File: config.mk
export PLATFORM = asap7
export DESIGN_NAME = key_conditioner
export DESIGN_NICKNAME = d
export VERILOG_FILES = /design/src/rtl/key_cond_pkg.sv /design/src/rtl/key_conditioner_sync_2ff.sv /design/src/rtl/key_conditioner.sv
export SDC_FILE = /design/constraint.sdc
export NUM_CORES = 1
export LEC_CHECK = 0
export BUFFER_PORTS_ARGS = -buffer_cell BUFx2_ASAP7_75t_R
export CORE_MARGIN = 1.5
export CORE_UTILIZATION = 58
export CORNER = BC
export CTS_BUF_LIST = BUFx4_ASAP7_75t_R BUFx8_ASAP7_75t_R
export DETAILED_ROUTE_END_ITERATION = 16
export GPL_TIMING_DRIVEN = 0
export PLACE_DENSITY = 0.95
export RECOVER_POWER = 50
export SYNTH_ARGS = -nofsm -noshare
export SYNTH_HDL_FRONTEND = slang
export SYNTH_SLANG_ARGS = --single-unit
File: constraint.sdc
# times in ps, capacitances in fF
create_clock -name clock -period 660 [get_ports clock]
set_input_delay 33 -clock clock [delete_from_list [all_inputs] [get_ports clock]]
set_output_delay 33 -clock clock [all_outputs]
set_load 2 [all_outputs]
File: src/rtl/key_cond_pkg.sv
// Shared constants for the push-button conditioner: state encoding and default timing.
// The optional auto-repeat behaviour in key_conditioner is enabled by defining KEY_AUTOREPEAT_EN.
package key_cond_pkg;

  typedef enum logic [1:0] {
    RELEASED     = 2'b00,
    PRESS_WAIT   = 2'b01,
    PRESSED      = 2'b10,
    RELEASE_WAIT = 2'b11
  } key_state_t;

  localparam int unsigned DEF_DEB_CYCLES = 500000;
  localparam int unsigned DEF_REP_DELAY  = 25000000;
  localparam int unsigned DEF_REP_PERIOD = 5000000;

  function automatic int unsigned max_u(input int unsigned a, input int unsigned b);
    return (a > b) ? a : b;
  endfunction

endpackage

File: src/rtl/key_conditioner_sync_2ff.sv
// Two-flop synchronizer for the raw active-low button; resets to 1 so the key reads as released.
module sync_2ff (
  input  logic clock_i,
  input  logic areset_n_i,
  input  logic d_i,
  output logic q_o
);

  logic meta_q;
  logic sync_q;

  always_ff @(posedge clock_i or negedge areset_n_i) begin
    if (!areset_n_i) begin
      meta_q <= 1'b1;
      sync_q <= 1'b1;
    end else begin
      meta_q <= d_i;
      sync_q <= meta_q;
    end
  end

  assign q_o = sync_q;

endmodule

File: src/rtl/key_conditioner.sv
// Debounces a push-button into a one-cycle press pulse and a pressed level.
// Define KEY_AUTOREPEAT_EN to add hold-to-repeat pulses (REP_DELAY first, then every REP_PERIOD).
module key_conditioner
  import key_cond_pkg::*;
#(
  parameter int unsigned DEB_CYCLES = DEF_DEB_CYCLES,
  parameter int unsigned REP_DELAY  = DEF_REP_DELAY,
  parameter int unsigned REP_PERIOD = DEF_REP_PERIOD,
  localparam int CNT_W  = $clog2(DEB_CYCLES),
  localparam int RCNT_W = $clog2(max_u(REP_DELAY, REP_PERIOD))
) (
  input  logic              clock,
  input  logic              areset_n,
  input  logic              key_n,
  output logic              key_pulse,
  output logic              key_level,
  output key_state_t        dbg_state,
  output logic [CNT_W-1:0]  dbg_cnt,
  output logic [RCNT_W-1:0] dbg_rcnt
);

  localparam logic [CNT_W-1:0] CNT_LAST = CNT_W'(DEB_CYCLES - 1);

`ifdef KEY_AUTOREPEAT_EN
  localparam logic [RCNT_W-1:0] REP_FIRST_LAST = RCNT_W'(REP_DELAY - 1);
  localparam logic [RCNT_W-1:0] REP_NEXT_LAST  = RCNT_W'(REP_PERIOD - 1);
  logic rep_first_q;
`endif

  key_state_t        state_q;
  logic [CNT_W-1:0]  cnt_q;
  logic [RCNT_W-1:0] rcnt_q;
  logic              pulse_q;
  logic              level_q;
  logic              key_n_sync;
  logic              key_sync;

  sync_2ff u_sync (
    .clock_i    (clock),
    .areset_n_i (areset_n),
    .d_i        (key_n),
    .q_o        (key_n_sync)
  );

  assign key_sync = ~key_n_sync;

  // Debounce counters stop at CNT_LAST because the state always changes there.
  always_ff @(posedge clock or negedge areset_n) begin
    if (!areset_n) begin
      state_q     <= RELEASED;
      cnt_q       <= '0;
      rcnt_q      <= '0;
      pulse_q     <= 1'b0;
      level_q     <= 1'b0;
`ifdef KEY_AUTOREPEAT_EN
      rep_first_q <= 1'b1;
`endif
    end else begin
      pulse_q <= 1'b0;
      case (state_q)
        RELEASED: begin
          if (key_sync) begin
            state_q <= PRESS_WAIT;
            cnt_q   <= '0;
          end
        end
        PRESS_WAIT: begin
          if (!key_sync) begin
            state_q <= RELEASED;
          end else if (cnt_q == CNT_LAST) begin
            state_q     <= PRESSED;
            pulse_q     <= 1'b1;
            level_q     <= 1'b1;
            rcnt_q      <= '0;
`ifdef KEY_AUTOREPEAT_EN
            rep_first_q <= 1'b1;
`endif
          end else begin
            cnt_q <= cnt_q + CNT_W'(1);
          end
        end
        PRESSED: begin
          if (!key_sync) begin
            state_q <= RELEASE_WAIT;
            cnt_q   <= '0;
          end
`ifdef KEY_AUTOREPEAT_EN
          else if (rcnt_q == (rep_first_q ? REP_FIRST_LAST : REP_NEXT_LAST)) begin
            pulse_q     <= 1'b1;
            rcnt_q      <= '0;
            rep_first_q <= 1'b0;
          end else begin
            rcnt_q <= rcnt_q + RCNT_W'(1);
          end
`endif
        end
        RELEASE_WAIT: begin
          if (key_sync) begin
            // Bounce on release: back to held, repeat timing starts over.
            state_q     <= PRESSED;
            rcnt_q      <= '0;
`ifdef KEY_AUTOREPEAT_EN
            rep_first_q <= 1'b1;
`endif
          end else if (cnt_q == CNT_LAST) begin
            state_q <= RELEASED;
            level_q <= 1'b0;
          end else begin
            cnt_q <= cnt_q + CNT_W'(1);
          end
        end
        default: state_q <= RELEASED;
      endcase
    end
  end

  assign key_pulse = pulse_q;
  assign key_level = level_q;
  assign dbg_state = state_q;
  assign dbg_cnt   = cnt_q;
  assign dbg_rcnt  = rcnt_q;

endmodule

File: asap7_excerpts/config.mk
# Excerpt of asap7/config.mk
# A value set with ?= is a default, which the design's own settings replace.
export DONT_USE_CELLS          = *x1p*_ASAP7* *xp*_ASAP7*
export DONT_USE_CELLS          += SDF* ICG*
export MIN_ROUTING_LAYER       ?= M2
export MIN_CLK_ROUTING_LAYER   ?= M4
export MAX_ROUTING_LAYER       ?= M7
File: asap7_excerpts/tech.lef
# Excerpt of asap7/lef/asap7_tech_1x_201209.lef
LAYER M1
  TYPE ROUTING ;
  DIRECTION VERTICAL ;
  PITCH 0.036 ;
  WIDTH 0.018 ;
END M1
LAYER M2
  TYPE ROUTING ;
  DIRECTION HORIZONTAL ;
  WIDTH 0.018 ;
  PITCH 0.045 0.036 ;
END M2
LAYER M3
  TYPE ROUTING ;
  DIRECTION VERTICAL ;
  PITCH 0.036 ;
  WIDTH 0.018 ;
END M3
LAYER M4
  TYPE ROUTING ;
  DIRECTION HORIZONTAL ;
  PITCH 0.048 ;
  WIDTH 0.024 ;
END M4
LAYER M5
  TYPE ROUTING ;
  DIRECTION VERTICAL ;
  PITCH 0.048 ;
  WIDTH 0.024 ;
END M5
LAYER M6
  TYPE ROUTING ;
  DIRECTION HORIZONTAL ;
  PITCH 0.064 ;
  WIDTH 0.032 ;
END M6
LAYER M7
  TYPE ROUTING ;
  DIRECTION VERTICAL ;
  PITCH 0.064 ;
  WIDTH 0.032 ;
  TYPE ROUTING ;
  DIRECTION VERTICAL ;
END M7
# Excerpt of asap7/lef/asap7sc7p5t_28_R_1x_220121a.lef
SITE asap7sc7p5t
  CLASS CORE ;
  SIZE 0.054 BY 0.270 ;
END asap7sc7p5t
File: asap7_excerpts/setRC.tcl
# Excerpt of asap7/setRC.tcl
# kohm/um and fF/um, for estimates until the routed wires are extracted.
set_layer_rc -layer M2 -resistance 4.62311E-02 -capacitance 1.84542E-01
set_layer_rc -layer M3 -resistance 3.63251E-02 -capacitance 1.53955E-01
set_layer_rc -layer M4 -resistance 2.03083E-02 -capacitance 1.89434E-01
set_layer_rc -layer M5 -resistance 1.93005E-02 -capacitance 1.71593E-01
set_layer_rc -layer M6 -resistance 1.18619E-02 -capacitance 1.76146E-01
set_layer_rc -layer M7 -resistance 1.25311E-02 -capacitance 1.47030E-01
set_wire_rc -signal -resistance 3.23151E-02 -capacitance 1.73323E-01
set_wire_rc -clock -resistance 5.13971E-02 -capacitance 1.44549E-01
File: asap7_excerpts/cells.lib
/* Parts of the Liberty data used for synthesis and timing (excerpt, values as in the source).
   Cells: for some kinds of gate, the type with the most instances after synthesis (run 1). Some
   cells of the worst setup path after synthesis (run 1) are included. Delay tables are given for
   some arcs of that path, cut to the rows and columns near its slews and loads. Units and nominal
   conditions, the same in each file, are given once. Other cells, attributes and tables are
   omitted. */
/* asap7/lib/NLDM/asap7sc7p5t_INVBUF_RVT_FF_nldm_220122.lib.gz */
library (asap7sc7p5t_INVBUF_RVT_FF_nldm_211120) {
  delay_model : table_lookup;
  capacitive_load_unit (1,ff);
  leakage_power_unit : "1pW";
  time_unit : "1ps";
  voltage_unit : "1V";
  nom_temperature : 0;
  nom_voltage : 0.77;
  operating_conditions (PVT_0P77V_0C) {
    process : 1;
    temperature : 0;
    voltage : 0.77;
  }
  lu_table_template (delay_template_7x7_x1) {
    variable_1 : input_net_transition;
    variable_2 : total_output_net_capacitance;
  }
  cell (BUFx2_ASAP7_75t_R) {
    area : 0.0729;
    leakage_power () {
      value : 86.9786;
    }
    pin (Y) {
      direction : output;
      function : "A";
    }
    pin (A) {
      direction : input;
      capacitance : 0.577042;
      rise_capacitance : 0.577042;
      fall_capacitance : 0.576706;
    }
  }
  cell (BUFx3_ASAP7_75t_R) {
    area : 0.08748;
    pin (Y) {
      direction : output;
      function : "A";
      timing () {
        related_pin : "A";
        timing_sense : positive_unate;
        timing_type : combinational;
        cell_fall (delay_template_7x7_x1) {
          index_1 ("10, 20");
          index_2 ("2.88, 5.76, 11.52");
          values ( \
            "15.4008, 18.1104, 22.91", \
            "18.4813, 21.196, 26.0084" \
          );
        }
      }
    }
    pin (A) {
      direction : input;
      capacitance : 0.693513;
      rise_capacitance : 0.693366;
      fall_capacitance : 0.693513;
    }
  }
  cell (INVx1_ASAP7_75t_R) {
    area : 0.04374;
    leakage_power () {
      value : 32.6162;
    }
    pin (Y) {
      direction : output;
      function : "!A";
    }
    pin (A) {
      direction : input;
      capacitance : 0.683716;
      rise_capacitance : 0.683678;
      fall_capacitance : 0.683716;
    }
  }
}
/* asap7/lib/NLDM/asap7sc7p5t_OA_RVT_FF_nldm_211120.lib.gz */
library (asap7sc7p5t_OA_RVT_FF_nldm_211120) {
  cell (OA21x2_ASAP7_75t_R) {
    area : 0.10206;
    leakage_power () {
      value : 118.393;
    }
    pin (Y) {
      direction : output;
      function : "(A1 * B) + (A2 * B)";
    }
    pin (A1) {
      direction : input;
      capacitance : 0.618357;
      rise_capacitance : 0.61012;
      fall_capacitance : 0.618357;
    }
    pin (A2) {
      direction : input;
      capacitance : 0.64849;
      rise_capacitance : 0.64849;
      fall_capacitance : 0.648421;
    }
    pin (B) {
      direction : input;
      capacitance : 0.636321;
      rise_capacitance : 0.636321;
      fall_capacitance : 0.629252;
    }
  }
}
/* asap7/lib/NLDM/asap7sc7p5t_SIMPLE_RVT_FF_nldm_211120.lib.gz */
library (asap7sc7p5t_SIMPLE_RVT_FF_nldm_250407) {
  lu_table_template (delay_template_7x7) {
    variable_1 : input_net_transition;
    variable_2 : total_output_net_capacitance;
  }
  cell (AND3x2_ASAP7_75t_R) {
    area : 0.10206;
    pin (Y) {
      direction : output;
      function : "(A * B * C)";
      timing () {
        related_pin : "C";
        timing_sense : positive_unate;
        timing_type : combinational;
        cell_rise (delay_template_7x7) {
          index_1 ("10, 20, 40");
          index_2 ("1.44, 2.88, 5.76");
          values ( \
            "21.5565, 24.4839, 29.3456", \
            "22.8341, 25.763, 30.6164", \
            "24.8464, 27.8319, 32.7705" \
          );
        }
      }
    }
    pin (A) {
      direction : input;
      capacitance : 0.654126;
      rise_capacitance : 0.653265;
      fall_capacitance : 0.654126;
    }
    pin (B) {
      direction : input;
      capacitance : 0.612335;
      rise_capacitance : 0.612335;
      fall_capacitance : 0.60135;
    }
    pin (C) {
      direction : input;
      capacitance : 0.645518;
      rise_capacitance : 0.645518;
      fall_capacitance : 0.633676;
    }
  }
  cell (NAND2x1_ASAP7_75t_R) {
    area : 0.08748;
    pin (Y) {
      direction : output;
      function : "(!A) + (!B)";
      timing () {
        related_pin : "B";
        timing_sense : negative_unate;
        timing_type : combinational;
        cell_rise (delay_template_7x7) {
          index_1 ("5, 10, 20");
          index_2 ("0.72, 1.44");
          values ( \
            "6.22961, 8.31209", \
            "7.80387, 9.91639", \
            "10.0462, 12.84" \
          );
        }
      }
    }
    pin (A) {
      direction : input;
      capacitance : 1.07898;
      rise_capacitance : 1.07898;
      fall_capacitance : 1.04531;
    }
    pin (B) {
      direction : input;
      capacitance : 1.08055;
      rise_capacitance : 1.07894;
      fall_capacitance : 1.08055;
    }
  }
  cell (OR3x1_ASAP7_75t_R) {
    area : 0.08748;
    cell_leakage_power : 72.8067;
    leakage_power () {
      value : 72.8067;
    }
    pin (Y) {
      direction : output;
      function : "(A) + (B) + (C)";
      timing () {
        related_pin : "B";
        timing_sense : positive_unate;
        timing_type : combinational;
        cell_fall (delay_template_7x7) {
          index_1 ("10, 20");
          index_2 ("1.44, 2.88");
          values ( \
            "22.8326, 27.0857", \
            "25.0305, 29.2927" \
          );
        }
      }
    }
    pin (A) {
      direction : input;
      capacitance : 0.653695;
      rise_capacitance : 0.653695;
      fall_capacitance : 0.652467;
    }
    pin (B) {
      direction : input;
      capacitance : 0.613187;
      rise_capacitance : 0.60146;
      fall_capacitance : 0.613187;
    }
    pin (C) {
      direction : input;
      capacitance : 0.646268;
      rise_capacitance : 0.633163;
      fall_capacitance : 0.646268;
    }
  }
  cell (OR5x1_ASAP7_75t_R) {
    area : 0.11664;
    pin (Y) {
      direction : output;
      function : "(A) + (B) + (C) + (D) + (E)";
      timing () {
        related_pin : "D";
        timing_sense : positive_unate;
        timing_type : combinational;
        cell_fall (delay_template_7x7) {
          index_1 ("10, 20");
          index_2 ("0.72, 1.44, 2.88");
          values ( \
            "31.9488, 35.1254, 40.2692", \
            "33.6021, 36.7786, 41.9195" \
          );
        }
      }
      timing () {
        related_pin : "E";
        timing_sense : positive_unate;
        timing_type : combinational;
        cell_fall (delay_template_7x7) {
          index_1 ("10, 20, 40, 80");
          index_2 ("0.72, 1.44");
          values ( \
            "32.3439, 35.5111", \
            "33.7983, 36.968", \
            "36.176, 39.3605", \
            "39.1863, 42.4702" \
          );
        }
      }
    }
    pin (A) {
      direction : input;
      capacitance : 0.56734;
      rise_capacitance : 0.56734;
      fall_capacitance : 0.565436;
    }
    pin (B) {
      direction : input;
      capacitance : 0.522478;
      rise_capacitance : 0.511084;
      fall_capacitance : 0.522478;
    }
    pin (C) {
      direction : input;
      capacitance : 0.520474;
      rise_capacitance : 0.508527;
      fall_capacitance : 0.520474;
    }
    pin (D) {
      direction : input;
      capacitance : 0.52088;
      rise_capacitance : 0.508005;
      fall_capacitance : 0.52088;
    }
    pin (E) {
      direction : input;
      capacitance : 0.561649;
      rise_capacitance : 0.547954;
      fall_capacitance : 0.561649;
    }
  }
}
/* asap7/lib/NLDM/asap7sc7p5t_SEQ_RVT_FF_nldm_220123.lib */
library (asap7sc7p5t_SEQ_RVT_FF_nldm_220123) {
  lu_table_template (delay_template_7x7) {
    variable_1 : input_net_transition;
    variable_2 : total_output_net_capacitance;
  }
  cell (DFFASRHQNx1_ASAP7_75t_R) {
    area : 0.37908;
    leakage_power () {
      value : 190.671;
    }
    pin (QN) {
      direction : output;
      function : "IQN";
      timing () {
        related_pin : "CLK";
        timing_sense : non_unate;
        timing_type : rising_edge;
        cell_fall (delay_template_7x7) {
          index_1 ("5, 10, 20");
          index_2 ("2.88, 5.76");
          values ( \
            "46.7566, 56.3899", \
            "48.2945, 57.9249", \
            "51.0991, 60.73" \
          );
        }
      }
    }
    pin (CLK) {
      direction : input;
      capacitance : 0.503152;
      rise_capacitance : 0.503152;
      fall_capacitance : 0.502958;
    }
    pin (D) {
      direction : input;
      capacitance : 0.623429;
      rise_capacitance : 0.623429;
      fall_capacitance : 0.620511;
    }
    pin (RESETN) {
      direction : input;
      capacitance : 0.802909;
      rise_capacitance : 0.802909;
      fall_capacitance : 0.800303;
    }
    pin (SETN) {
      direction : input;
      capacitance : 1.16446;
      rise_capacitance : 1.16211;
      fall_capacitance : 1.16446;
    }
    ff (IQN,IQNN) {
      clear : "!SETN";
      clocked_on : "CLK";
      next_state : "!D";
      preset : "!RESETN";
    }
  }
}
-- Use of the excerpt's cells after synthesis (run 1)
- instances and area (library cell ; number ; area of all instances (um^2)):
    BUFx2 ; 30 ; 2.187
    INVx1 ; 29 ; 1.268
    DFFASRHQNx1 ; 25 ; 9.477
    OR3x1 ; 12 ; 1.050
    OA21x2 ; 9 ; 0.919
    NAND2x1 ; 9 ; 0.787
    OR5x1 ; 6 ; 0.700
    BUFx3 ; 3 ; 0.262
    AND3x2 ; 1 ; 0.102
    types not in the excerpt (18) ; 55 ; 5.905
    total ; 179 ; 22.657

-- Worst setup path after synthesis (run 1), arc by arc
Ideal clock, no wire load.
- path type: flip-flop to flip-flop
- launch clock arrival: 0.0 ps
- arcs (library cell ; pins ; edges ; slew at the input (ps) ; fanout ; load capacitance (fF) ; arc delay (ps) ; arrival at the output (ps)):
    DFFASRHQNx1 ; CLK to QN ; rise to fall ; 0.0 ; 5 ; 4.15 ; 49.5 ; 49.5
    OR5x1 ; E to Y ; fall to fall ; 32.9 ; 1 ; 0.69 ; 35.2 ; 84.7
    BUFx3 ; A to Y ; fall to fall ; 11.5 ; 9 ; 5.93 ; 18.7 ; 103.4
    OR5x1 ; D to Y ; fall to fall ; 13.1 ; 1 ; 0.69 ; 32.3 ; 135.7
    BUFx3 ; A to Y ; fall to fall ; 11.4 ; 7 ; 5.45 ; 18.3 ; 154.0
    OR3x1 ; B to Y ; fall to fall ; 12.3 ; 2 ; 1.68 ; 24.1 ; 178.0
    NAND2x1 ; B to Y ; fall to rise ; 13.6 ; 1 ; 0.65 ; 8.4 ; 186.4
    AND3x2 ; C to Y ; rise to rise ; 13.2 ; 1 ; 0.62 ; 20.3 ; 206.7
- data arrival time: 206.7 ps
- required time: 645.2 ps
- setup slack: 438.5 ps

==> results of run 1 <==
==> per-stage QoR <==
stage	setup WS (ps)	total power [uW]	utilization (%)	instance area, um^2	hold slack, ps
2_1_floorplan	438	72.6	-	24.8	7.21
3_3_place_gp	433	79.9	75.5	27.9	31.2
3_5_place_dp	432	80.4	75.5	27.9	31.5
4_1_cts	428	111	76.8	28.3	1.35
5_1_grt	424	115	76.8	28.3	0.749
6_report	427	111	76.8	28.3	1.48
==> power by group through the flow <==
stage	Combinational, uW	Sequential (uW)	Clock (uW)
2_1_floorplan	24.8	47.7	0
3_3_place_gp	31.6	48.3	0
3_5_place_dp	32.0	48.4	0
4_1_cts	32.2	47.4	31.7
5_1_grt	34.2	47.8	33.0
6_report	32.3	47.5	31.3
==> layout make-up <==
class                      count  area (um^2)
sequential                    25         9.48
tie                           50         2.19
timing repair buffer          26         1.90
clock buffer                   4        0.408
tap                           44         1.28
inverter                      29         1.27
fill                         209         8.54
multi-input combinational     90         9.37
buffer                        33         2.45
==> cell usage after synthesis <==
library cell | count | area share [%]
OR3x1 | 12 | 4.6
OR4x1 | 7 | 3.2
BUFx2 | 30 | 9.7
XOR2x2 | 1 | 0.71
INVx1 | 29 | 5.6
AND3x1 | 5 | 1.9
OR3x4 | 1 | 0.58
AND2x2 | 1 | 0.39
AO21x1 | 5 | 1.9
NAND2x1 | 9 | 3.5
AO22x1 | 1 | 0.58
OAI21x1 | 7 | 3.6
OR5x1 | 6 | 3.1
AND4x1 | 1 | 0.45
XNOR2x2 | 1 | 0.71
DFFASRHQNx1 | 25 | 42
TIEHIx1 | 1 | 0.19
OAI22x1 | 4 | 2.6
AND3x2 | 1 | 0.45
OR4x2 | 3 | 1.5
AOI21x1 | 6 | 3.1
OA31x2 | 1 | 0.97
OR2x2 | 6 | 2.3
TIELOx1 | 1 | 0.19
BUFx3 | 3 | 1.2
NOR2x1 | 3 | 1.2
OA21x2 | 9 | 4.1
==> timing repair <==
action,CTS,global route
endpoints found under the setup margin,0,0
hold buffers,1,0
hold endpoints to repair,1,0
==> sequential cells by signal, summed over array words and instances, names as in the netlist <==
signal	flops
key_pulse	1
key_level	1
dbg_state	2
dbg_cnt	19
u_sync.q_o	1
u_sync.meta_q	1
==> path summary, 6_finish.rpt <==
check                                               end  slack, ps
worst max-delay path            dbg_cnt[17]$_DFFE_PN0P_        427
worst min-delay path            u_sync.meta_q$_DFF_PN1_          1
worst max register to register  dbg_cnt[17]$_DFFE_PN0P_        427
worst min register to register     u_sync.q_o$_DFF_PN1_         32
max in group asynchronous       u_sync.meta_q$_DFF_PN1_        618
min in group asynchronous       dbg_cnt[17]$_DFFE_PN0P_          3
==> logic make-up (layout without fill, tap and decap cells) <==
logic type,Yosys count,after routing,share of synthesized area (%)
AND/OR/NAND/NOR,55,55,23.2
flip-flops,25,25,41.8
buffers and inverters,62,92,16.4
AO/OA/AOI/OAI,33,33,16.8
other,2,50,0.386
XOR/XNOR,2,2,1.42
==> metal layers <==
metal / part of all wire, % / track usage [%] / vias up
M1: - / - / 676
M4: 11 / 2.49 / 32
M2: 33 / 13.2 / 886
M3: 50 / 12.8 / 127
M5: 5.7 / 2.77 / 0
M6: 0 / 0 / 0
M7: 0 / 0 / -
==> cell usage in the layout (no fill, tap or decap) <==
master | synthesis | final
BUFx4 | 0 | 4
NOR2x1 | 3 | 3
AO21x1 | 5 | 5
OR5x1 | 6 | 6
AND2x2 | 1 | 1
TIELOx1 | 1 | 25
XOR2x2 | 1 | 1
OA31x2 | 1 | 1
BUFx2 | 30 | 56
OR3x4 | 1 | 1
OR2x2 | 6 | 6
OAI22x1 | 4 | 4
DFFASRHQNx1 | 25 | 25
AND3x1 | 5 | 5
OA21x2 | 9 | 9
OAI21x1 | 7 | 7
OR4x2 | 3 | 3
INVx1 | 29 | 29
AO22x1 | 1 | 1
AND4x1 | 1 | 1
AND3x2 | 1 | 1
BUFx3 | 3 | 3
OR4x1 | 7 | 7
AOI21x1 | 6 | 6
TIEHIx1 | 1 | 25
OR3x1 | 12 | 12
NAND2x1 | 9 | 9
XNOR2x2 | 1 | 1
==> qor.yml, run 1 <==
critical_path:
  crit_start: "dbg_cnt[4]$_DFFE_PN0P_"
  crit_cells: 7
  cp_max_fo: 9
  crit_family: "simple AND/OR/NAND/NOR gates"
  start_kind: "flop"
  path_cells: "OR5x1 > BUFx3 > OR5x1 > BUFx3 > OR3x1 > NAND2x1 > AND3x2"
  endpoint_kind: "flop"
  r2r_start: "dbg_cnt[4]$_DFFE_PN0P_"
  crit_slowest_cell: "DFFASRHQNx1"
  slowest_delay_ps: 58
  worstPathArrival_ps: 261
  worst_r2r_path_depth: 7
  critPathBufInv: 2
  criticalPathCategory: "flop to flop"
  cp.required_ps: 688
power_and_ir_drop:
  p_int_uw: 69.6
  seq_power_share_pct: 42.7
  switching_share_pct: 37.4
  ir_worst_vdd_v: 0.00156
  comb_power_share_pct: 29.1
  leakage_uw: 0.0139
  power.density_nw_per_um2: 3920
  pwr-share-clk_pct: 28.2
  power.switching_uw: 41.5
timing:
  finalSetupTns_ps: 0
  timing.final.crit_share_pct: 35.3
  finalCriticalPeriod_ps: 233
  rsz0062_at_grt: "false"
  worstMarginPinSlew_ps: 81.6
  setup_viol: 0
  fmax_mhz: 4290
  slew_viol_final: 0
  clock_skew_ps: 2.19
  slew_headroom_pct: 74.5
  finalHoldViolations: 0
clocking:
  cts.reportedPaths.clkPinSlew_ps: 19
  cts_buffers: 3
  clock_path_buffers: 2
  cts_tree: "done"
  cts-root-buf: "BUFx4"
  cts_setup_buffers: 0
  clk_latency_ps: 40
  cts_resized: 0
  cts.htree.levels: 1
  cts.sinks: 25
die:
  die-area_um2: 85.6
  die_y_um: 9.25
  row_count: 22
  io-pin-count: 51
  core_um2: 36.9
  die_w_um: 9.25
  initial_core_util_pct: 61.4
placement:
  dp.cells: 296
  dp.final_hpwl_um: 347
  io_buffer_count: 25
  gp_congestion: 0.515
layout:
  n_antenna_cell: 0
  area_delta_synth_final_pct: 25.1
  nets: 261
  layoutNonFillerInstCount: 301
  drive_gt1_share_pct: 33.9
drt:
  wl_m4_um: 49
  m3_length_um: 217
  wirelength_um: 438
  drc: 0
  wl_m2_um: 146
  antenna_left: 0
  avgRoutedWirePerCell_um: 1.46
  drt-initial-drc-count: 37
  vias: 1721
  first_pass_iters: 3
  via_per_inst: 5.72
global_routing:
  grt_overflow_total: 0
  grt_usage_pct: 6.39
  grt_pass1_vias: 1579
  grt_max_degree: 26
  grt_pass1_wl_um: 736
yosys:
  ys_seq_area_share_pct: 41.8
  synth.avg_cell_area_um2: 0.127
  synth_cells: 179
  syn_area_um2: 22.7
  ys_types: 27
  yosysWarnings: 1
  ys_seq_elements: 25
worst_hold_path:
  min-delay-start: "key_n"
  hold_class: "input pin to flop"
  min_path_cells: 2
flow_run:
  cap_violations: 0
status:
  status: "finished clean"
Note: power is estimated with default switching activity, not from simulation.
==> run 2, diff against run 1 <==
--- a/config.mk
+++ b/config.mk
@@ -5,14 +5,15 @@
 export SDC_FILE = /design/constraint.sdc
 export NUM_CORES = 1
 export LEC_CHECK = 0
+export ABC_AREA = 1
 export BUFFER_PORTS_ARGS = -buffer_cell BUFx2_ASAP7_75t_R
 export CORE_MARGIN = 1.5
-export CORE_UTILIZATION = 58
+export CORE_UTILIZATION = 51
 export CORNER = BC
 export CTS_BUF_LIST = BUFx4_ASAP7_75t_R BUFx8_ASAP7_75t_R
 export DETAILED_ROUTE_END_ITERATION = 16
 export GPL_TIMING_DRIVEN = 0
-export PLACE_DENSITY = 0.95
+export PLACE_DENSITY = 0.88
 export RECOVER_POWER = 50
 export SYNTH_ARGS = -nofsm -noshare
 export SYNTH_HDL_FRONTEND = slang
==> constraint.sdc (replaced) <==
# times in ps, capacitances in fF
create_clock -name clock -period 210 [get_ports clock]
set_input_delay 10.5 -clock clock [delete_from_list [all_inputs] [get_ports clock]]
set_output_delay 10.5 -clock clock [all_outputs]
set_load 2 [all_outputs]
==> run 2 against run 1 <==
  * Area after synthesis up 25%
  * Maximum frequency up 16%
  * Setup slack lost 420 ps
  * Count of clock-buffer cells in the layout unchanged
  * Via count up 19%
  * Worst hold slack gained 0.59 ps
  * Register-to-register slack worse by 420 ps
  * Cell area grew 26%
  * Clock skew increased by 0.97 ps
  * First-iteration DRC count decreased by 43%
==> qor.yml, run 2 <==
timing:
  worstMarginPinSlew_ps: 75.1  # was 81.6 ps
  slew_headroom_pct: 76.5  # was 74.5%
  fmax_mhz: 4970  # was 4290 MHz
  finalCriticalPeriod_ps: 201  # was 233 ps
  setup_viol: 0  # unchanged
  rsz0062_at_grt: "false"  # unchanged
  fin_hold_ws_ps: 2.07  # was 1.48 ps
  timing.final.crit_share_pct: 95.8  # was 35.3%
  finalHoldViolations: 0  # unchanged
  clock_skew_ps: 3.15  # was 2.19 ps
  slew_viol_final: 0  # unchanged
  setup_slack_ps: 8.80  # was 427 ps
drt:
  wl_m4_um: 48  # was 49 um
  top_layer: "M5"  # unchanged
  vias: 2044  # was 1721
  antenna_left: 0  # unchanged
  drc: 0  # unchanged
  via_per_inst: 5.38  # was 5.72
  avgRoutedWirePerCell_um: 1.45  # was 1.46 um
  wl_m2_um: 188  # was 146 um
  m3_length_um: 290  # was 217 um
  drt-initial-drc-count: 21  # was 37
  first_pass_iters: 2  # was 3
  wirelength_um: 550  # was 438 um
status:
  status: "finished clean"  # unchanged
clocking:
  clock_path_buffers: 2  # unchanged
  cts.htree.levels: 1  # unchanged
  cts_resized: 0  # unchanged
  cts_buffers: 3  # unchanged
  cts_tree: "done"  # unchanged
  cts.sinks: 25  # unchanged
  cts-root-buf: "BUFx4"  # unchanged
  clk_latency_ps: 41  # was 40 ps
  cts.reportedPaths.clkPinSlew_ps: 21  # was 19 ps
critical_path:
  endpoint_kind: "flop"  # unchanged
  worst_r2r_path_depth: 7  # unchanged
  criticalPathCategory: "flop to flop"  # unchanged
  worstPathArrival_ps: 228  # was 261 ps
  rrSetupSlack_ps: 9  # was 427 ps
  start_kind: "flop"  # unchanged
  cp_max_fo: 9  # unchanged
  crit_family: "simple AND/OR/NAND/NOR gates"  # unchanged
  slowest_delay_ps: 60  # was 58 ps
  crit_cells: 7  # unchanged
  r2r_start: "dbg_cnt[11]$_DFFE_PN0P_"  # was dbg_cnt[4]$_DFFE_PN0P_
  r2r-end: "dbg_cnt[18]$_DFFE_PN0P_"  # was dbg_cnt[17]$_DFFE_PN0P_
  path_cells: "NAND2x1 > NOR2x1 > NAND2x1 > NOR2x1 > AOI21x1 > NAND2x2 > OAI21x1"  # was OR5x1 > BUFx3 > OR5x1 > BUFx3 > OR3x1 > NAND2x1 > AND3x2
  cp.required_ps: 237  # was 688 ps
  critPathBufInv: 0  # was 2
  crit_slowest_cell: "DFFASRHQNx1"  # unchanged
power_and_ir_drop:
  switching_share_pct: 37.3  # was 37.4%
  pwr-share-clk_pct: 31.6  # was 28.2%
  seq_power_share_pct: 38.6  # was 42.7%
  comb_power_share_pct: 29.9  # was 29.1%
  power.density_nw_per_um2: 9020  # was 3920 nW/um^2
  p_int_uw: 202  # was 69.6 uW
  power.switching_uw: 120  # was 41.5 uW
  ir_worst_vdd_v: 0.00309  # was 0.00156 V
  leakage_uw: 0.0186  # was 0.0139 uW
placement:
  placed_area_um2: 33.7  # was 27.9 um^2
  dp.cells: 357  # was 296
  gp_congestion: 0.509  # was 0.515
  dp.final_hpwl_um: 429  # was 347 um
  io_buffer_count: 25  # unchanged
  place_ws_ps: -14.6  # was 432 ps
layout:
  final_cell_area_um2: 35.7  # was 28.3 um^2
  area_delta_synth_final_pct: 26.4  # was 25.1%
  fillers: 326  # was 209
  layoutNonFillerInstCount: 380  # was 301
  nets: 330  # was 261
  mostFrequentLayoutCell: "BUFx2"  # unchanged
  largest_reg_flops: 19  # unchanged
  drive_gt1_share_pct: 32.5  # was 33.9%
  final_cell_mix: "BUFx2, NAND2x1, NOR2x1"  # was BUFx2, INVx1, TIELOx1, DFFASRHQNx1, TIEHIx1
  n_antenna_cell: 0  # unchanged
  final_core_util_pct: 66.2  # was 76.8%
worst_hold_path:
  min_path_cells: 4  # was 2
  worstHoldEndpoint: "u_sync.meta_q$_DFF_PN1_"  # unchanged
  hold_class: "input pin to flop"  # unchanged
  min-delay-start: "key_n"  # unchanged
yosys:
  synth-xor-area-share_pct: 4.54  # was 1.42%
  ys_async_sr_fraction_pct: 100  # unchanged
  synth-simple-area-share_pct: 33.5  # was 23.2%
  yosysMostFrequentCell: "NAND2x1"  # was BUFx2
  synth_area_leaders: "DFFASRHQNx1, NAND2x1, NOR2x1"  # was DFFASRHQNx1, BUFx2, INVx1
  synth_cells: 230  # was 179
  yosysWarnings: 1  # unchanged
  synth_comb_area_leader: "simple AND/OR/NAND/NOR gates"  # unchanged
  synth_compound_area_share_pct: 14.8  # was 16.8%
  ys_types: 27  # unchanged
  synth_top_area_share_pct: 33.6  # was 41.8%
  ys_seq_area_share_pct: 33.6  # was 41.8%
  ys_top_cells_by_count: "NAND2x1, NOR2x1, BUFx2"  # was BUFx2, INVx1, DFFASRHQNx1
  ys_seq_elements: 25  # unchanged
  synth_adder_area_share_pct: 0  # unchanged
  synthFlopType: "DFFASRHQNx1"  # unchanged
  yosys.area.top_type: "DFFASRHQNx1"  # unchanged
  syn_area_um2: 28.2  # was 22.7 um^2
  synth.avg_cell_area_um2: 0.123  # was 0.127 um^2
die:
  io-pin-count: 51  # unchanged
  die-area_um2: 109  # was 85.6 um^2
  die_w_um: 10.4  # was 9.25 um
  core_um2: 53.9  # was 36.9 um^2
  die_y_um: 10.4  # was 9.25 um
  row_count: 27  # was 22
  initial_core_util_pct: 52.4  # was 61.4%
global_routing:
  grt_pass1_wl_um: 903  # was 736 um
  grt_overflow_total: 0  # unchanged
  grt_usage_pct: 6.33  # was 6.39%
  grt_pass1_vias: 1941  # was 1579
  grt_max_degree: 24  # was 26
flow_run:
  cap_violations: 0  # unchanged
## run 2: cell count changes in the layout (fill, tap and decap cells not counted), sizes merged, moves of 8 or more
| cell | delta |
|---|---|
| NAND2 | +36 |
| BUF | +14 |
| NOR2 | +32 |
| OA21 | -8 |
| OR3 | -12 |
| OR4 | -10 |
| OAI21 | +17 |
## run 2: per-layer routing
| metal | vias up | GRT usage, % |
|---|---|---|
| M2 | 1079 | 12.3 |
| M4 | 32 | 1.90 |
| M3 | 115 | 14.2 |
| M1 | 818 | - |
| M7 | - | 0 |
| M6 | 0 | 0 |
| M5 | 0 | 2.08 |
## run 2: worst max-delay path by stage
stage,start,endpoint
2_1_floorplan,dbg_cnt[0]$_DFFE_PN0P_,dbg_cnt[13]$_DFFE_PN0P_
6_report,dbg_cnt[11]$_DFFE_PN0P_,dbg_cnt[18]$_DFFE_PN0P_
3_5_place_dp,dbg_cnt[0]$_DFFE_PN0P_,dbg_cnt[17]$_DFFE_PN0P_
5_1_grt,dbg_cnt[13]$_DFFE_PN0P_,dbg_cnt[18]$_DFFE_PN0P_
3_3_place_gp,dbg_cnt[0]$_DFFE_PN0P_,dbg_cnt[17]$_DFFE_PN0P_
4_1_cts,dbg_cnt[1]$_DFFE_PN0P_,dbg_cnt[17]$_DFFE_PN0P_
## run 2: layout make-up
cell class                 instances  area, um^2  share of cell area (%)
tie                               50        2.19                    6.13
clock buffer                       4       0.408                    1.14
sequential                        25        9.48                    26.6
multi-input combinational        142        14.9                    41.8
timing repair buffer              44        3.37                    9.44
buffer                            29        2.14                    6.00
tap                               54        1.57                    4.41
inverter                          32        1.62                    4.53
## run 2: power by group through the flow
stage | clock, uW | sequential [uW] | combinational (uW)
2_1_floorplan | 0 | 130 | 64.2
3_3_place_gp | 0 | 131 | 79.0
3_5_place_dp | 0 | 132 | 79.8
4_1_cts | 103 | 125 | 90.0
5_1_grt | 108 | 125 | 101
6_report | 102 | 124 | 96.2
## run 2: through the flow
stage | TNS [ps] | power, uW
2_1_floorplan | 0 | 195
3_3_place_gp | -158 | 210
3_5_place_dp | -195 | 211
4_1_cts | 0 | 318
5_1_grt | 0 | 333
6_report | 0 | 322
## run 2: worst min-delay path, cell delays in order
cell   delay, ps
BUFx2         10
BUFx2         12
BUFx2         12
BUFx2         12
## run 2: cells by family (layout without fill, tap and decap cells)
group           after synthesis  in the layout
simple gates                 98             98
buf+inv                      61            109
compound gates               36             36
flops                        25             25
xor+xnor                      8              8
other cells                   2             50
## run 2: repair_timing
item                                   4_1_cts  5_1_grt
setup buffers                                3        8
setup endpoints to repair                   16        9
endpoints found under the hold margin       26        0
pin swaps                                    3        1
hold buffers                                 8        0
==> run 3, diff against run 2 <==
--- a/config.mk
+++ b/config.mk
@@ -6,14 +6,14 @@
 export NUM_CORES = 1
 export LEC_CHECK = 0
 export ABC_AREA = 1
-export BUFFER_PORTS_ARGS = -buffer_cell BUFx2_ASAP7_75t_R
 export CORE_MARGIN = 1.5
-export CORE_UTILIZATION = 51
+export CORE_UTILIZATION = 61
 export CORNER = BC
 export CTS_BUF_LIST = BUFx4_ASAP7_75t_R BUFx8_ASAP7_75t_R
 export DETAILED_ROUTE_END_ITERATION = 16
+export DONT_BUFFER_PORTS = 1
 export GPL_TIMING_DRIVEN = 0
-export PLACE_DENSITY = 0.88
+export PLACE_DENSITY = 0.87
 export RECOVER_POWER = 50
 export SYNTH_ARGS = -nofsm -noshare
 export SYNTH_HDL_FRONTEND = slang
==> constraint.sdc (replaced) <==
# times in ps, capacitances in fF
create_clock -name clock -period 260 [get_ports clock]
set_input_delay 13 -clock clock [delete_from_list [all_inputs] [get_ports clock]]
set_output_delay 13 -clock clock [all_outputs]
set_load 2 [all_outputs]
==> run 3 against run 2 <==
  * First-iteration DRC count is 81% higher
  * Setup slack improved by 19 ps
  * Via count down 5.5%
  * Largest cell class unchanged
  * Combinational power down 36%
  * Highest routed layer unchanged
  * Global-route usage is 0.50 points higher
  * Routed wire length fell by 6.9%
  * Register-to-register slack improved by 19 ps
  * Cell area is 8.1% lower
  * Critical path depth increased by 1
  * Non-clock buffer count shrank 34
==> qor.yml, run 3 (same netlist as run 2, synthesis figures left out) <==
status:
  status: "finished clean"  # unchanged
drt:
  avgRoutedWirePerCell_um: 1.51  # was 1.45 um
  drc: 0  # unchanged
  antenna_left: 0  # unchanged
  vias: 1932  # was 2044
  first_pass_iters: 3  # was 2
  wirelength_um: 512  # was 550 um
  via_per_inst: 5.68  # was 5.38
  drt-initial-drc-count: 38  # was 21
power_and_ir_drop:
  ir_worst_vdd_v: 0.00206  # was 0.00309 V
  total_power_uw: 245  # was 322 uW
  leakage_uw: 0.0159  # was 0.0186 uW
  power.density_nw_per_um2: 7480  # was 9020 nW/um^2
clocking:
  cts.reportedPaths.clkPinSlew_ps: 19  # was 21 ps
  cts.htree.levels: 1  # unchanged
  cts.sinks: 25  # unchanged
  clock_path_buffers: 2  # unchanged
  cts-root-buf: "BUFx4"  # unchanged
  cts_buffers: 3  # unchanged
  cts_tree: "done"  # unchanged
  clk_latency_ps: 40  # was 41 ps
  cts_resized: 0  # unchanged
layout:
  drive_gt1_share_pct: 23.3  # was 32.5%
  area_delta_synth_final_pct: 16.1  # was 26.4%
  n_antenna_cell: 0  # unchanged
  final_cell_area_um2: 32.8  # was 35.7 um^2
  final_cell_mix: "NAND2x1, BUFx2, NOR2x1"  # was BUFx2, NAND2x1, NOR2x1
  nets: 296  # was 330
  largest_reg_flops: 19  # unchanged
  mostFrequentLayoutCell: "NAND2x1"  # was BUFx2
critical_path:
  criticalPathCategory: "flop to flop"  # unchanged
  start_kind: "flop"  # unchanged
  endpoint_kind: "flop"  # unchanged
  cp.required_ps: 296  # was 237 ps
  cp_max_fo: 10  # was 9
  worstPathArrival_ps: 268  # was 228 ps
timing:
  worstMarginPinSlew_ps: 72.7  # was 75.1 ps
  finalSetupTns_ps: 0  # unchanged
  finalHoldViolations: 0  # unchanged
  slew_viol_final: 0  # unchanged
  fin_hold_ws_ps: 5.35  # was 2.07 ps
  slew_headroom_pct: 77.3  # was 76.5%
  setup_viol: 0  # unchanged
  clock_skew_ps: 2.39  # was 3.15 ps
  finalCriticalPeriod_ps: 232  # was 201 ps
  fmax_mhz: 4310  # was 4970 MHz
  timing.final.crit_share_pct: 89.3  # was 95.8%
  setup_slack_ps: 27.8  # was 8.80 ps
  rsz0062_at_grt: "false"  # unchanged
placement:
  place_ws_ps: 36.9  # was -14.6 ps
  io_buffer_count: 0  # was 25
  dp.final_hpwl_um: 409  # was 429 um
  gp_congestion: 0.493  # was 0.509
  placed_area_um2: 31.7  # was 33.7 um^2
die:
  core_um2: 43.7  # was 53.9 um^2
  die_w_um: 9.80  # was 10.4 um
  row_count: 24  # was 27
  die_y_um: 9.80  # was 10.4 um
  initial_core_util_pct: 64.6  # was 52.4%
  io-pin-count: 51  # unchanged
  die-area_um2: 96.1  # was 109 um^2
flow_run:
  cap_violations: 0  # unchanged
worst_hold_path:
  hold_class: "input pin to flop"  # unchanged
global_routing:
  grt_usage_pct: 6.83  # was 6.33%
  grt_pass1_wl_um: 858  # was 903 um
  grt_max_degree: 24  # unchanged
  grt_pass1_vias: 1808  # was 1941
  grt_overflow_total: 0  # unchanged
## run 3: cell count changes in the layout (fill, tap and decap cells not counted), sizes merged
cell / change
BUF: -34
## run 3: path summary, 6_finish.rpt
path	cells after the start	from	slack [ps]	endpoint
max	8	dbg_cnt[0]$_DFFE_PN0P_	28	dbg_cnt[16]$_DFFE_PN0P_
max in group asynchronous	5	areset_n	216	dbg_cnt[11]$_DFFE_PN0P_
max reg2reg	8	dbg_cnt[0]$_DFFE_PN0P_	28	dbg_cnt[16]$_DFFE_PN0P_
min in group asynchronous	5	areset_n	9	u_sync.meta_q$_DFF_PN1_
min	4	key_n	5	u_sync.meta_q$_DFF_PN1_
min reg2reg	1	u_sync.meta_q$_DFF_PN1_	33	u_sync.q_o$_DFF_PN1_
## run 3: layer usage
metal  share of wire, %  vias up  track usage, %  routed length (um)
M5                  4.1        0            2.59                  21
M3                   48      143            13.6                 246
M6                    0        0               0                   0
M4                   14       21            2.79                  72
M1                    -      750               -                   -
M2                   33     1018            14.3                 171
M7                    0        -               0                   0
## run 3: timing repair
action / in CTS / in global routing
hold buffers: 10 / 0
endpoints found under the hold margin: 26 / 0
setup buffers: 0 / 0
## run 3: final cells by class
| type | instances | area (um^2) |
|---|---|---|
| Buffer | 29 | 2.14 |
| Clock buffer | 4 | 0.408 |
| Fill cell | 240 | 10.9 |
| Inverter | 32 | 1.53 |
| Multi-Input combinational cell | 142 | 14.9 |
| Sequential cell | 25 | 9.48 |
| Tap cell | 48 | 1.40 |
| Tie cell | 50 | 2.19 |
| Timing Repair Buffer | 10 | 0.729 |
## run 3: per-stage QoR
step	utilization, %	instances
floorplan	-	278
global placement	72.6	326
detailed placement	72.6	326
CTS	75.2	340
global route	75.0	340
finish	75.0	340
## run 3: where the power goes
group          leakage, uW  internal (uW)  total (uW)  switching, uW
sequential         0.00257           94.4         103           9.00
clock             0.000304           37.0        80.1           43.1
combinational       0.0130           21.8        61.9           40.1
## run 3: critical path: stages, from the launching register on
cell	delay, ps
DFFASRHQNx1	62
NOR2x2	24
NAND2x2	27
INVx5	10
NAND2x2	13
OAI21x1	25
BUFx3	30
NAND2x1	16
OAI21x1	10
